## src/rtl/chess_key_pkg.sv

```systemverilog
// Shared key indices and key-FSM state encoding for the board-cursor key conditioner.
package chess_key_pkg;

    localparam int KEY_LEFT  = 0;
    localparam int KEY_UP    = 1;
    localparam int KEY_DOWN  = 2;
    localparam int KEY_RIGHT = 3;
    localparam int NUM_KEYS  = 4;

    typedef enum logic [1:0] {
        IDLE   = 2'd0,
        DELAY  = 2'd1,
        REPEAT = 2'd2
    } key_state_e;

endpackage

```

## src/rtl/chess_key_debounce.sv

```systemverilog
// One key: 2-flop synchroniser, debounce counter and press/repeat FSM producing a raw move pulse.
//
// state  | meaning
// IDLE   | key released; a stable rising edge emits the first pulse
// DELAY  | key held, waiting REPEAT_DELAY clocks before auto-repeat
// REPEAT | key held, one pulse every REPEAT_PERIOD clocks
module chess_key_debounce
    import chess_key_pkg::*;
#(
    parameter int unsigned DEBOUNCE_CYCLES = 500_000,
    parameter int unsigned REPEAT_DELAY    = 25_000_000,
    parameter int unsigned REPEAT_PERIOD   = 10_000_000,
    parameter bit          REPEAT_EN       = 1'b1
) (
    input  logic clock,
    input  logic resetApp,
    input  logic pressed_i,
    output logic held_o,
    output logic pulse_o
);

    localparam int unsigned RMAX = (REPEAT_DELAY > REPEAT_PERIOD) ? REPEAT_DELAY : REPEAT_PERIOD;
    localparam int DW = $clog2(DEBOUNCE_CYCLES + 1);
    localparam int RW = $clog2(RMAX + 1);
    localparam logic [DW-1:0] DEB_LAST = DW'(DEBOUNCE_CYCLES - 1);
    localparam logic [RW-1:0] RD_LAST  = RW'(REPEAT_DELAY - 1);
    localparam logic [RW-1:0] RP_LAST  = RW'(REPEAT_PERIOD - 1);

    logic          sync1_q, sync_q;
    logic          stable_q, stable_d;
    logic [DW-1:0] dcnt_q, dcnt_d;
    logic [RW-1:0] rcnt_q, rcnt_d;
    key_state_e    state_q, state_d;

    always_ff @(posedge clock or posedge resetApp) begin
        if (resetApp) begin
            sync1_q  <= 1'b0;
            sync_q   <= 1'b0;
            stable_q <= 1'b0;
            dcnt_q   <= '0;
            rcnt_q   <= '0;
            state_q  <= IDLE;
        end else begin
            sync1_q  <= pressed_i;
            sync_q   <= sync1_q;
            stable_q <= stable_d;
            dcnt_q   <= dcnt_d;
            rcnt_q   <= rcnt_d;
            state_q  <= state_d;
        end
    end

    // Counter measures how long sync has disagreed with the accepted level; any agreement restarts it.
    always_comb begin
        stable_d = stable_q;
        dcnt_d   = '0;
        if (sync_q != stable_q) begin
            if (dcnt_q == DEB_LAST) begin
                stable_d = sync_q;
            end else begin
                dcnt_d = dcnt_q + 1'b1;
            end
        end
    end

    always_comb begin
        state_d = state_q;
        rcnt_d  = rcnt_q;
        pulse_o = 1'b0;
        case (state_q)
            IDLE: begin
                if (stable_q) begin
                    pulse_o = 1'b1;
                    state_d = DELAY;
                    rcnt_d  = '0;
                end
            end
            DELAY: begin
                if (!stable_q) begin
                    state_d = IDLE;
                end else if (REPEAT_EN) begin
                    if (rcnt_q == RD_LAST) begin
                        pulse_o = 1'b1;
                        state_d = REPEAT;
                        rcnt_d  = '0;
                    end else begin
                        rcnt_d = rcnt_q + 1'b1;
                    end
                end
            end
            REPEAT: begin
                if (!stable_q) begin
                    state_d = IDLE;
                end else if (rcnt_q == RP_LAST) begin
                    pulse_o = 1'b1;
                    rcnt_d  = '0;
                end else begin
                    rcnt_d = rcnt_q + 1'b1;
                end
            end
            default: state_d = IDLE;
        endcase
    end

    assign held_o = stable_q;

endmodule

```

## src/rtl/chess_key_conditioner.sv

```systemverilog
// Four debounced keys feeding a registered priority arbiter (Left > Up > Down > Right).
// resetApp is expected to arrive with its release already synchronised to clock.
module chess_key_conditioner
    import chess_key_pkg::*;
#(
    parameter int unsigned DEBOUNCE_CYCLES = 500_000,
    parameter int unsigned REPEAT_DELAY    = 25_000_000,
    parameter int unsigned REPEAT_PERIOD   = 10_000_000,
    parameter bit          REPEAT_EN       = 1'b1,
    parameter bit          KEY_ACTIVE_LOW  = 1'b1
) (
    input  logic                clock,
    input  logic                resetApp,
    input  logic [NUM_KEYS-1:0] KeyRaw,
    output logic                KeyLeft,
    output logic                KeyUp,
    output logic                KeyDown,
    output logic                KeyRight,
    output logic [NUM_KEYS-1:0] KeyHeld,
    output logic                KeyConflict
);

    logic [NUM_KEYS-1:0] pressed;
    logic [NUM_KEYS-1:0] raw_pulse;
    logic [NUM_KEYS-1:0] move_q, move_d;
    logic                conflict_q, conflict_d;

    assign pressed = KeyRaw ^ {NUM_KEYS{KEY_ACTIVE_LOW}};

    for (genvar k = 0; k < NUM_KEYS; k++) begin : g_key
        chess_key_debounce #(
            .DEBOUNCE_CYCLES(DEBOUNCE_CYCLES),
            .REPEAT_DELAY   (REPEAT_DELAY),
            .REPEAT_PERIOD  (REPEAT_PERIOD),
            .REPEAT_EN      (REPEAT_EN)
        ) u_key (
            .clock    (clock),
            .resetApp (resetApp),
            .pressed_i(pressed[k]),
            .held_o   (KeyHeld[k]),
            .pulse_o  (raw_pulse[k])
        );
    end

    // Lowest set bit wins since bit 0 (Left) has the highest priority; losers are dropped.
    always_comb begin
        move_d     = raw_pulse & (~raw_pulse + 1'b1);
        conflict_d = (raw_pulse != move_d);
    end

    always_ff @(posedge clock or posedge resetApp) begin
        if (resetApp) begin
            move_q     <= '0;
            conflict_q <= 1'b0;
        end else begin
            move_q     <= move_d;
            conflict_q <= conflict_d;
        end
    end

    assign KeyLeft     = move_q[KEY_LEFT];
    assign KeyUp       = move_q[KEY_UP];
    assign KeyDown     = move_q[KEY_DOWN];
    assign KeyRight    = move_q[KEY_RIGHT];
    assign KeyConflict = conflict_q;

endmodule

```

## config.mk

```make
export PLATFORM = ihp-sg13g2
export DESIGN_NAME = chess_key_conditioner
export DESIGN_NICKNAME = d
export VERILOG_FILES = /design/src/rtl/chess_key_pkg.sv /design/src/rtl/chess_key_debounce.sv /design/src/rtl/chess_key_conditioner.sv
export SDC_FILE = /design/constraint.sdc
export NUM_CORES = 1
export LEC_CHECK = 0
export ABC_AREA = 1
export BUFFER_PORTS_ARGS = -buffer_cell sg13g2_buf_2
export CORE_MARGIN = 30
export CORE_UTILIZATION = 28
export CTS_CLUSTER_SIZE = 8
export DETAILED_ROUTE_END_ITERATION = 16
export PLACE_DENSITY = 0.5
export SYNTH_ARGS = -nofsm -noshare
export SYNTH_HDL_FRONTEND = slang
export SYNTH_HIERARCHICAL = 1
export SYNTH_SLANG_ARGS = --single-unit
```

## constraint.sdc

```tcl
create_clock -name clock -period 1.4 [get_ports clock]
set_input_delay 0.21 -clock clock [delete_from_list [all_inputs] [get_ports clock]]
set_output_delay 0.21 -clock clock [all_outputs]
set_load 0.01 [all_outputs]
```

==> results.py, run 1 <==
metrics = {
    "clock_network": {
        "htree_levels": 2,
        "cts.sinks": 201,
        "clkLatencyLatePin_ns": 0.30,
        "cts_tree": "built",
        "root_buffer": "buf_8",
        "clockBufferDepth": 3,
        "numCtsBuffers": 31,
        "clk_pin_slew_worst_paths_ns": 0.03,
    },
    "critical_path": {
        "crit_family": "simple AND/OR/NAND/NOR gates",
        "cp-start-kind": "flip-flop",
        "path_max_fanout": 5,
        "critPathSlowestCell": "dfrbpq_2",
        "cp.arrival_ns": 1.69,
        "path_cells": "nand2_2 -> nor2_2 -> nand3_1 -> nor3_2 -> nand3_1 -> nor3_2 -> nand3_1 -> nor3_2 -> buf_1 -> inv_2 -> o21ai_1 -> a21oi_1",
        "path_class": "flip-flop to flip-flop",
        "crit_buf_inv": 2,
        "cp.required_ns": 1.58,
        "end_kind": "flip-flop",
        "crit_path_max_incr_delay_ns": 0.19,
    },
    "placement": {
        "portBuffers": 14,
        "place_congestion": 0.462,
        "hpwl_um": 24700,
        "dp_cells": 1493,
    },
    "timing": {
        "finalMaxSlewViolations": 0,
        "drv_fanout": 0,
        "clock.fmax_mhz": 664,
        "timing.hold.ws_ns": 0.189,
        "min_period_ns": 1.51,
        "setup_viol": 25,
        "tns_ns": -1.17,
        "fin_worst_skew_ns": 0.00973,
        "min_period_over_period": 1.08,
        "worst_pin_slew_ns": 0.257,
        "grt_setup_unrepaired": "yes",
        "hold_violations": 0,
        "max_slew_margin": 0.898,
        "layout_setup_ws_ns": -0.106,
    },
    "grt": {
        "antenna_found_initial": 0,
        "grt_pass1_wl_um": 53800,
        "grt_pass1_vias": 9253,
        "grt_max_degree": 9,
        "track_usage": 0.0421,
        "grt-ovfl-total": 0,
    },
    "logic_synthesis": {
        "avgSynthCellArea_um2": 14.8,
        "yosysWarnings": 7,
        "synth_area_mm2": 0.0185,
        "synthTopCellsByArea": "dfrbpq_1 (53%), nor2_1 (6.9%), inv_1 (6.4%), nand2_1 (6.0%), nor3_1 (6.0%)",
        "netlist.area_leader.share": 0.533,
        "synth_cells": 1250,
        "synth_cell_type_count": 27,
        "syn-num-nets": 1256,
        "synth_seq_cells": 201,
        "synth_top_area_cell": "dfrbpq_1",
        "ys_seq_area_frac": 0.533,
    },
    "pwr": {
        "power_mw": 13.0,
        "swShare": 0.143,
        "peakVddDrop_mv": 8.00,
        "p_int_mw": 11.1,
        "power_frac_seq": 0.602,
        "power_switching_mw": 1.86,
        "p_per_area_mw_per_mm2": 561,
        "pwr-share-clk": 0.383,
        "p_comb_frac": 0.015,
        "p_leak_nw": 2700,
    },
    "layout": {
        "diodes": 0,
        "fillers": 4259,
        "multi_input_area_mm2": 0.00789,
        "layout.area.seq_mm2": 0.00989,
        "final_cells": 1601,
        "layout-drive-gt1-share": 0.184,
        "syn2layout_area_growth_pct": 25.1,
        "nNetsFinal": 1605,
    },
    "detailed_routing": {
        "wl_um": 33700,
        "drt-metal2-wl_um": 18300,
        "firstDrtPassIters": 4,
        "vias": 9108,
        "vias_per_cell": 5.69,
        "avgRoutedWirePerCell_um": 21.1,
        "antenna_left": 0,
        "metal3RoutedLength_um": 14900,
        "dr_wl_metal4_um": 469,
        "drc": 0,
        "dr.first_iter.drc_count": 388,
        "highest_layer": "Metal5",
    },
    "job": {
        "maxCapViolCount": 0,
    },
    "run_status": {
        "violations": "negative setup slack",
        "status": "finished with violations",
    },
    "floorplan": {
        "die_y_um": 317,
        "num_rows": 67,
        "die_area_mm2": 0.100,
        "pin_count": 15,
        "fp.dieW_um": 317,
        "tapCellCount": 0,
        "start_util": 0.285,
        "coreArea_mm2": 0.0649,
    },
    "min_path": {
        "hp-class": "flip-flop to flip-flop",
    },
}
-- placed cells by master (no fill, tap or decap), types with 44 or more instances in the layout --
master,instances
a21oi_1,51
buf_1,273
dfrbpq_1,177
inv_1,188
nand2_1,122
nand3_1,56
nand4_1,44
nor2_1,158
nor3_1,94
nor3_2,50
o21ai_1,65
-- power groups by stage --
stage / sequential (mW) / combinational, mW / clock [mW]
final: 7.82 / 0.190 / 4.98
after floorplan: 7.89 / 0.0907 / 0
after global routing: 7.81 / 0.214 / 5.31
after detailed placement: 7.88 / 0.186 / 0
after CTS: 7.81 / 0.194 / 5.08
after global placement: 7.88 / 0.186 / 0
-- worst paths after layout --
path	startpoint	endpoint	slack, ns	cells past startpoint
min in group asynchronous	resetApp	move_q[0]	0.29	2
worst min register to register	g_key[3].u_key/sync1_q	g_key[3].u_key/sync_q	0.19	0
worst min-delay path	g_key[3].u_key/sync1_q	g_key[3].u_key/sync_q	0.19	0
worst max-delay path	g_key[3].u_key/rcnt_q[0]	g_key[3].u_key/rcnt_q[18]	-0.11	12
max in group asynchronous	resetApp	g_key[1].u_key/dcnt_q[9]	0.68	4
worst max register to register	g_key[3].u_key/rcnt_q[0]	g_key[3].u_key/rcnt_q[18]	-0.11	12
-- layout make-up --
class	instances	share of cell area
Multi-Input combinational cell	818	0.341
Clock inverter	1	0.000235
Timing Repair Buffer	331	0.116
Clock buffer	34	0.0620
Inverter	216	0.0536
Sequential cell	201	0.427
-- Yosys cell counts --
cell      count
nor2_2       15
nor2b_1      21
and3_1        4
nor3_2       22
o21ai_1      65
a21o_1        1
nor3_1      122
and2_1        7
buf_1        15
nor2_1      176
nand2_1     153
and4_1        4
inv_1       216
xnor2_1       6
nor4_1       17
nor2b_2       4
nand4_1      44
nand2b_2      3
nand2_2      11
nand3b_1      4
mux2_1        4
nand3_1      56
a221oi_1      4
dfrbpq_1    201
xor2_1        7
a21oi_1      63
nand2b_1      5
-- metrics by stage --
step,setup WS (ns),utilization,instance area [µm²]
3_3_place_gp,-0.146,0.315,20500
5_1_grt,-0.253,0.356,23100
4_1_cts,-0.0891,0.344,22300
2_1_floorplan,-0.0620,-,18500
6_report,-0.106,0.356,23100
3_5_place_dp,-0.143,0.315,20500
-- flip-flops by register name, summed over array words and instances (netlist names) --
| register | count |
|---|---|
| g_key.u_key/dcnt_q | 76 |
| g_key.u_key/state_q | 8 |
| g_key.u_key/rcnt_q | 100 |
| g_key.u_key/sync_q | 4 |
| g_key.u_key/held_o | 4 |
| KeyConflict | 1 |
| move_q | 4 |
| g_key.u_key/sync1_q | 4 |
-- layer usage --
layer	vias to the layer above	global-route usage
Metal5	-	0
Metal4	4	0
Metal3	86	0.0707
Metal2	4062	0.101
Metal1	4956	-
-- logic make-up (layout without fill, tap and decap cells) --
kind of cell    count (synthesis)  after routing  synth area share
simple gates                  668            668             0.317
buf+inv                       231            582            0.0695
flops                         201            201             0.533
compound gates                133            133            0.0666
xor+xnor                       13             13            0.0102
mux                             4              4           0.00393
-- timing repair --
item / CTS / global route
hold buffers: 4 / 0
pin swaps: 17 / 81
hold endpoints to repair: 4 / 0
gates cloned: 0 / 0
endpoints found under the setup margin: 35 / 93
gates resized for setup: 19 / 145
setup buffers: 33 / 54
No activity file was read; power rests on OpenSTA's default activity.
==> run 2, diff against run 1 <==
CTS_BUF_LIST = sg13g2_buf_2 sg13g2_buf_4 sg13g2_buf_8   (was unset)
==> run 2 against run 1 <==
The flow still finishes with violations (negative setup slack). Global-route usage hardly changed. Combinational power hardly changed. Worst hold slack worse by 0.14 ns. Sequential share of layout area up 1.0 points. Highest routed layer is now Metal4. Clock skew increased by 0.0044 ns.
==> results.py, run 2 (same netlist as run 1, synthesis figures left out) <==
metrics = {
    "clock_network": {
        "clkLatencyLatePin_ns": 0.28,
        "root_buffer": "buf_8",
        "clockBufferDepth": 3,
        "clk_pin_slew_worst_paths_ns": 0.03,
        "cts.sinks": 201,
        "numCtsBuffers": 31,
        "htree_levels": 2,
        "cts_tree": "built",
    },
    "critical_path": {
        "cp.arrival_ns": 1.68,
        "cp-start-kind": "flip-flop",
        "end_kind": "flip-flop",
        "cp.required_ns": 1.56,
        "path_max_fanout": 5,
        "path_class": "flip-flop to flip-flop",
        "ff2ff_setup_slack_ns": -0.12,
    },
    "layout": {
        "top_register": "g_key.u_key/rcnt_q",
        "nNetsFinal": 1612,
        "layout_common_cells": "buf_1 (277), inv_1 (184), dfrbpq_1 (173), nor2_1 (159), nand2_1 (122)",
        "largest_reg_flops": 100,
        "layout-drive-gt1-share": 0.195,
        "reg_top3": "g_key.u_key/rcnt_q: 100 flops, g_key.u_key/dcnt_q: 76 flops, g_key.u_key/state_q: 8 flops",
        "syn2layout_area_growth_pct": 22.2,
        "diodes": 0,
        "design_area_mm2": 0.0226,
        "layout_commonest_cell": "buf_1",
        "finish.utilization": 0.348,
    },
    "run_status": {
        "violations": "negative setup slack",
        "status": "finished with violations",
    },
    "timing": {
        "min_period_ns": 1.52,
        "hold_violations": 0,
        "fin_worst_skew_ns": 0.0142,
        "worst_pin_slew_ns": 0.257,
        "layout_setup_ws_ns": -0.115,
        "drv_fanout": 0,
        "grt_setup_unrepaired": "yes",
        "min_period_over_period": 1.08,
        "setup_viol": 31,
        "max_slew_margin": 0.898,
        "finalMaxSlewViolations": 0,
        "clock.fmax_mhz": 660,
    },
    "grt": {
        "grt_max_degree": 9,
        "antenna_found_initial": 0,
        "grt_pass1_vias": 9252,
        "grt_pass1_wl_um": 53600,
        "grt-ovfl-total": 0,
        "track_usage": 0.0421,
    },
    "floorplan": {
        "start_util": 0.285,
        "pin_count": 15,
        "die_y_um": 317,
        "fp.dieW_um": 317,
        "coreArea_mm2": 0.0649,
        "tapCellCount": 0,
        "num_rows": 67,
        "die_area_mm2": 0.100,
    },
    "pwr": {
        "pwr-share-clk": 0.288,
        "power_frac_seq": 0.696,
        "p_per_area_mw_per_mm2": 496,
        "p_leak_nw": 2720,
        "p_int_mw": 9.60,
        "power_mw": 11.2,
        "swShare": 0.144,
        "p_comb_frac": 0.017,
        "peakVddDrop_mv": 7.06,
        "power_switching_mw": 1.61,
    },
    "detailed_routing": {
        "wl_um": 33800,
        "antenna_left": 0,
        "vias": 9118,
        "firstDrtPassIters": 4,
        "dr.first_iter.drc_count": 381,
        "drc": 0,
        "vias_per_cell": 5.67,
        "avgRoutedWirePerCell_um": 21.0,
    },
    "placement": {
        "placed_cell_area_mm2": 0.0205,
        "place_congestion": 0.462,
        "portBuffers": 14,
        "hpwl_um": 24700,
    },
    "job": {
        "maxCapViolCount": 0,
    },
    "min_path": {
        "hp-class": "primary input to flip-flop",
    },
}
## run 2: cell type report
class | count | area (µm²)
Clock buffer | 33 | 778
Timing Repair Buffer | 338 | 2730
Clock inverter | 3 | 21.8
Inverter | 216 | 1240
Multi-Input combinational cell | 818 | 7930
Sequential cell | 201 | 9900
Fill cell | 4282 | 42300
## run 2: what timing repair did
item	CTS	global route
hold endpoints to repair	0	3
endpoints found under the setup margin	34	95
resized for setup	15	166
setup buffers	37	63
pin swaps	18	82
hold buffers	0	3
## run 2: power groups by stage
stage	logic [mW]	registers (mW)	clock network [mW]
after CTS	0.188	7.80	3.31
after detailed placement	0.186	7.88	0
after global routing	0.213	7.80	3.53
after global placement	0.186	7.88	0
final	0.188	7.80	3.23
after floorplan	0.0907	7.89	0
## run 2: path summary, 6_finish.rpt
path                                          start                        end  depth (start not counted)
min                                       KeyRaw[1]     g_key[1].u_key/sync1_q                          2
min reg2reg                  g_key[3].u_key/sync1_q      g_key[3].u_key/sync_q                          0
max                        g_key[3].u_key/rcnt_q[0]  g_key[3].u_key/rcnt_q[18]                         12
min in group asynchronous                  resetApp                  move_q[2]                          2
max reg2reg                g_key[3].u_key/rcnt_q[0]  g_key[3].u_key/rcnt_q[18]                         12
max in group asynchronous                  resetApp  g_key[1].u_key/dcnt_q[11]                          4
## run 2: routing by layer
layer / wire, µm / up-vias / global-route usage / share of wire
Metal5: 0 / - / 0 / 0
Metal4: 286 / 0 / 0 / 0.0085
Metal3: 15100 / 66 / 0.0715 / 0.45
Metal2: 18400 / 4078 / 0.0994 / 0.54
Metal1: - / 4974 / - / -
## run 2: worst max-delay path: stages (launching register included)
cell	delay [ns]
dfrbpq_2	0.19
nand2_2	0.05
nor2_2	0.08
nand3_1	0.10
nor3_2	0.10
nand3_1	0.13
nor3_2	0.13
nand3_1	0.14
nor3_2	0.19
buf_1	0.13
inv_2	0.03
o21ai_1	0.08
a21oi_1	0.04
## run 2: stage by stage
step | setup TNS (ns) | std cells | hold WS, ns | setup WS, ns
CTS | -0.872 | 1566 | 0.00601 | -0.0849
floorplan | -0.753 | 1250 | 0.184 | -0.0620
global placement | -0.899 | 1493 | 0.184 | -0.146
detailed placement | -1.47 | 1493 | 0.184 | -0.143
global route | -8.26 | 1609 | 0.00464 | -0.238
finish | -1.80 | 1609 | 0.0491 | -0.115
==> run 3, diff against run 2 <==
CORE_MARGIN = 35   (was 30)
==> run 3 against run 2 <==
The run still ends with negative setup slack unresolved. Sequential cell count did not move. Worst hold slack worse by 0.0069 ns. Register-to-register slack gained 0.03 ns. Global-route usage is 0.27 points lower. Core utilization barely moved. Via count grew 0.65%.
==> results.py, run 3 (same netlist as run 1, synthesis figures left out) <==
metrics = {
    "run_status": {
        "status": "finished with violations",
        "violations": "negative setup slack",
    },
    "pwr": {
        "p_comb_frac": 0.016,
        "power_frac_seq": 0.697,
        "power_switching_mw": 1.59,
        "peakVddDrop_mv": 5.73,
        "p_per_area_mw_per_mm2": 494,
        "swShare": 0.142,
        "p_int_mw": 9.59,
        "power_mw": 11.2,
        "pwr-share-clk": 0.287,
        "p_leak_nw": 2720,
    },
    "layout": {
        "reg_top3": "g_key.u_key/rcnt_q: 100 flops, g_key.u_key/dcnt_q: 76 flops, g_key.u_key/state_q: 8 flops",
        "diodes": 0,
        "largest_reg_flops": 100,
        "layout_common_cells": "buf_1 (290), inv_1 (197), dfrbpq_1 (180), nor2_1 (152), nand2_1 (123)",
        "fillers": 4286,
        "layout_commonest_cell": "buf_1",
        "nNetsFinal": 1627,
        "final_cells": 1623,
        "top_register": "g_key.u_key/rcnt_q",
        "layout-drive-gt1-share": 0.184,
        "syn2layout_area_growth_pct": 22.5,
    },
    "critical_path": {
        "crit_buf_inv": 1,
        "cp.arrival_ns": 1.64,
        "cp.required_ns": 1.56,
        "ff2ff_path_depth": 10,
        "cp_num_cells": 10,
        "cp-start-kind": "flip-flop",
        "timing.rr.end": "g_key[0].u_key/dcnt_q[18]",
        "crit_start": "g_key[0].u_key/dcnt_q[2]",
        "rr_startpoint": "g_key[0].u_key/dcnt_q[2]",
        "crit_family": "simple AND/OR/NAND/NOR gates",
        "crit_path_max_incr_delay_ns": 0.18,
        "end_kind": "flip-flop",
        "path_cells": "nand3_1 -> nor3_2 -> nand4_1 -> nor3_2 -> nand4_1 -> nor3_2 -> buf_1 -> nand4_1 -> nand2_1 -> nor2b_2",
        "critPathSlowestCell": "dfrbpq_1",
        "ff2ff_setup_slack_ns": -0.09,
        "path_class": "flip-flop to flip-flop",
        "crit_end": "g_key[0].u_key/dcnt_q[18]",
        "path_max_fanout": 5,
    },
    "floorplan": {
        "coreArea_mm2": 0.0650,
        "start_util": 0.284,
        "die_y_um": 327,
        "tapCellCount": 0,
        "fp.dieW_um": 327,
        "num_rows": 67,
        "die_area_mm2": 0.107,
        "pin_count": 15,
    },
    "clock_network": {
        "clkLatencyLatePin_ns": 0.27,
        "htree_levels": 2,
        "cts_tree": "built",
        "root_buffer": "buf_8",
        "cts_hold_buf": 0,
        "numCtsBuffers": 31,
        "cts.sinks": 201,
        "clk_pin_slew_worst_paths_ns": 0.03,
        "clockBufferDepth": 3,
    },
    "detailed_routing": {
        "firstDrtPassIters": 5,
        "avgRoutedWirePerCell_um": 20.9,
        "drc": 0,
        "dr_wl_metal4_um": 585,
        "vias_per_cell": 5.65,
        "metal3RoutedLength_um": 15100,
        "antenna_left": 0,
        "vias": 9177,
        "dr.first_iter.drc_count": 289,
        "drt-metal2-wl_um": 18100,
        "wl_um": 33800,
    },
    "grt": {
        "antenna_found_initial": 0,
        "grt_pass1_wl_um": 53500,
        "track_usage": 0.0394,
        "grt-ovfl-total": 0,
        "grt_pass1_vias": 9255,
        "grt_max_degree": 9,
    },
    "timing": {
        "finalMaxSlewViolations": 0,
        "drv_fanout": 0,
        "layout_setup_ws_ns": -0.0859,
        "hold_violations": 0,
        "grt_setup_unrepaired": "yes",
        "min_period_over_period": 1.06,
        "worst_pin_slew_ns": 0.299,
        "fin_worst_skew_ns": 0.00524,
        "setup_viol": 29,
        "min_period_ns": 1.49,
        "clock.fmax_mhz": 673,
        "max_slew_margin": 0.881,
    },
    "placement": {
        "hpwl_um": 25100,
        "portBuffers": 14,
        "pre_cts_slack_ns": -0.222,
        "place_congestion": 0.457,
        "dp_cells": 1516,
    },
    "job": {
        "maxCapViolCount": 0,
    },
    "min_path": {
        "hp-class": "primary input to flip-flop",
    },
}
-- run 3: changes by cell type in the layout (fill, tap and decap cells not counted), moves of 7 or more --
| cell | previous run | this run |
|---|---|---|
| inv_2 | 32 | 17 |
| buf_1 | 277 | 290 |
| inv_1 | 184 | 197 |
| dfrbpq_1 | 173 | 180 |
| dfrbpq_2 | 28 | 21 |
| nor2_1 | 159 | 152 |
| nor2_2 | 32 | 39 |
-- run 3: power by group through the flow --
stage	Clock (mW)	Combinational, mW	Sequential [mW]
floorplan	0	0.0907	7.89
global placement	0	0.174	7.88
detailed placement	0	0.176	7.88
CTS	3.30	0.177	7.80
global route	3.50	0.199	7.79
finish	3.21	0.174	7.80
-- run 3: timing repair --
action	4_1_cts	5_1_grt
endpoints found under the setup margin	40	100
cloned	0	0
setup buffers	40	71
resized for setup	23	144
pin swaps	16	67
-- run 3: metrics by stage --
stage / setup TNS (ns) / util / hold slack (ns) / instance area, µm²
5_1_grt: -8.31 / 0.348 / 0.00541 / 22600
4_1_cts: -0.716 / 0.335 / 0.0143 / 21800
6_report: -0.853 / 0.348 / 0.0422 / 22600
3_5_place_dp: -2.10 / 0.317 / 0.184 / 20600
3_3_place_gp: -1.67 / 0.317 / 0.186 / 20600
2_1_floorplan: -0.753 / - / 0.184 / 18500
-- run 3: worst min-delay path by stage --
stage	slack [ns]	to	cells past startpoint	start
2_1_floorplan	0.18	g_key[0].u_key/sync_q	0	g_key[0].u_key/sync1_q
3_3_place_gp	0.19	g_key[3].u_key/sync_q	0	g_key[3].u_key/sync1_q
3_5_place_dp	0.18	g_key[3].u_key/sync_q	0	g_key[3].u_key/sync1_q
4_1_cts	0.01	g_key[2].u_key/sync1_q	2	KeyRaw[2]
5_1_grt	0.005	g_key[0].u_key/sync1_q	2	KeyRaw[0]
6_report	0.04	g_key[2].u_key/sync1_q	2	KeyRaw[2]
-- run 3: final cells by class --
| type | count | area (µm²) | area share |
|---|---|---|---|
| sequential | 201 | 9880 | 0.437 |
| multi-input combinational | 818 | 7900 | 0.349 |
| timing repair buffer | 353 | 2830 | 0.125 |
| inverter | 216 | 1220 | 0.0540 |
| clock buffer | 33 | 778 | 0.0344 |
| clock inverter | 2 | 23.6 | 0.00104 |
-- run 3: per-layer routing --
metal	share of wire	vias to the layer above	GRT usage
Metal1	-	5005	-
Metal5	0	-	0
Metal2	0.54	4061	0.0923
Metal3	0.45	111	0.0676
Metal4	0.017	0	0
-- run 3: worst register-to-register path: stages, from the launching register on --
cell      delay (ns)
dfrbpq_1        0.18
nand3_1         0.12
nor3_2          0.15
nand4_1         0.17
nor3_2          0.12
nand4_1         0.15
nor3_2          0.18
buf_1           0.12
nand4_1         0.09
nand2_1         0.06
nor2b_2         0.03
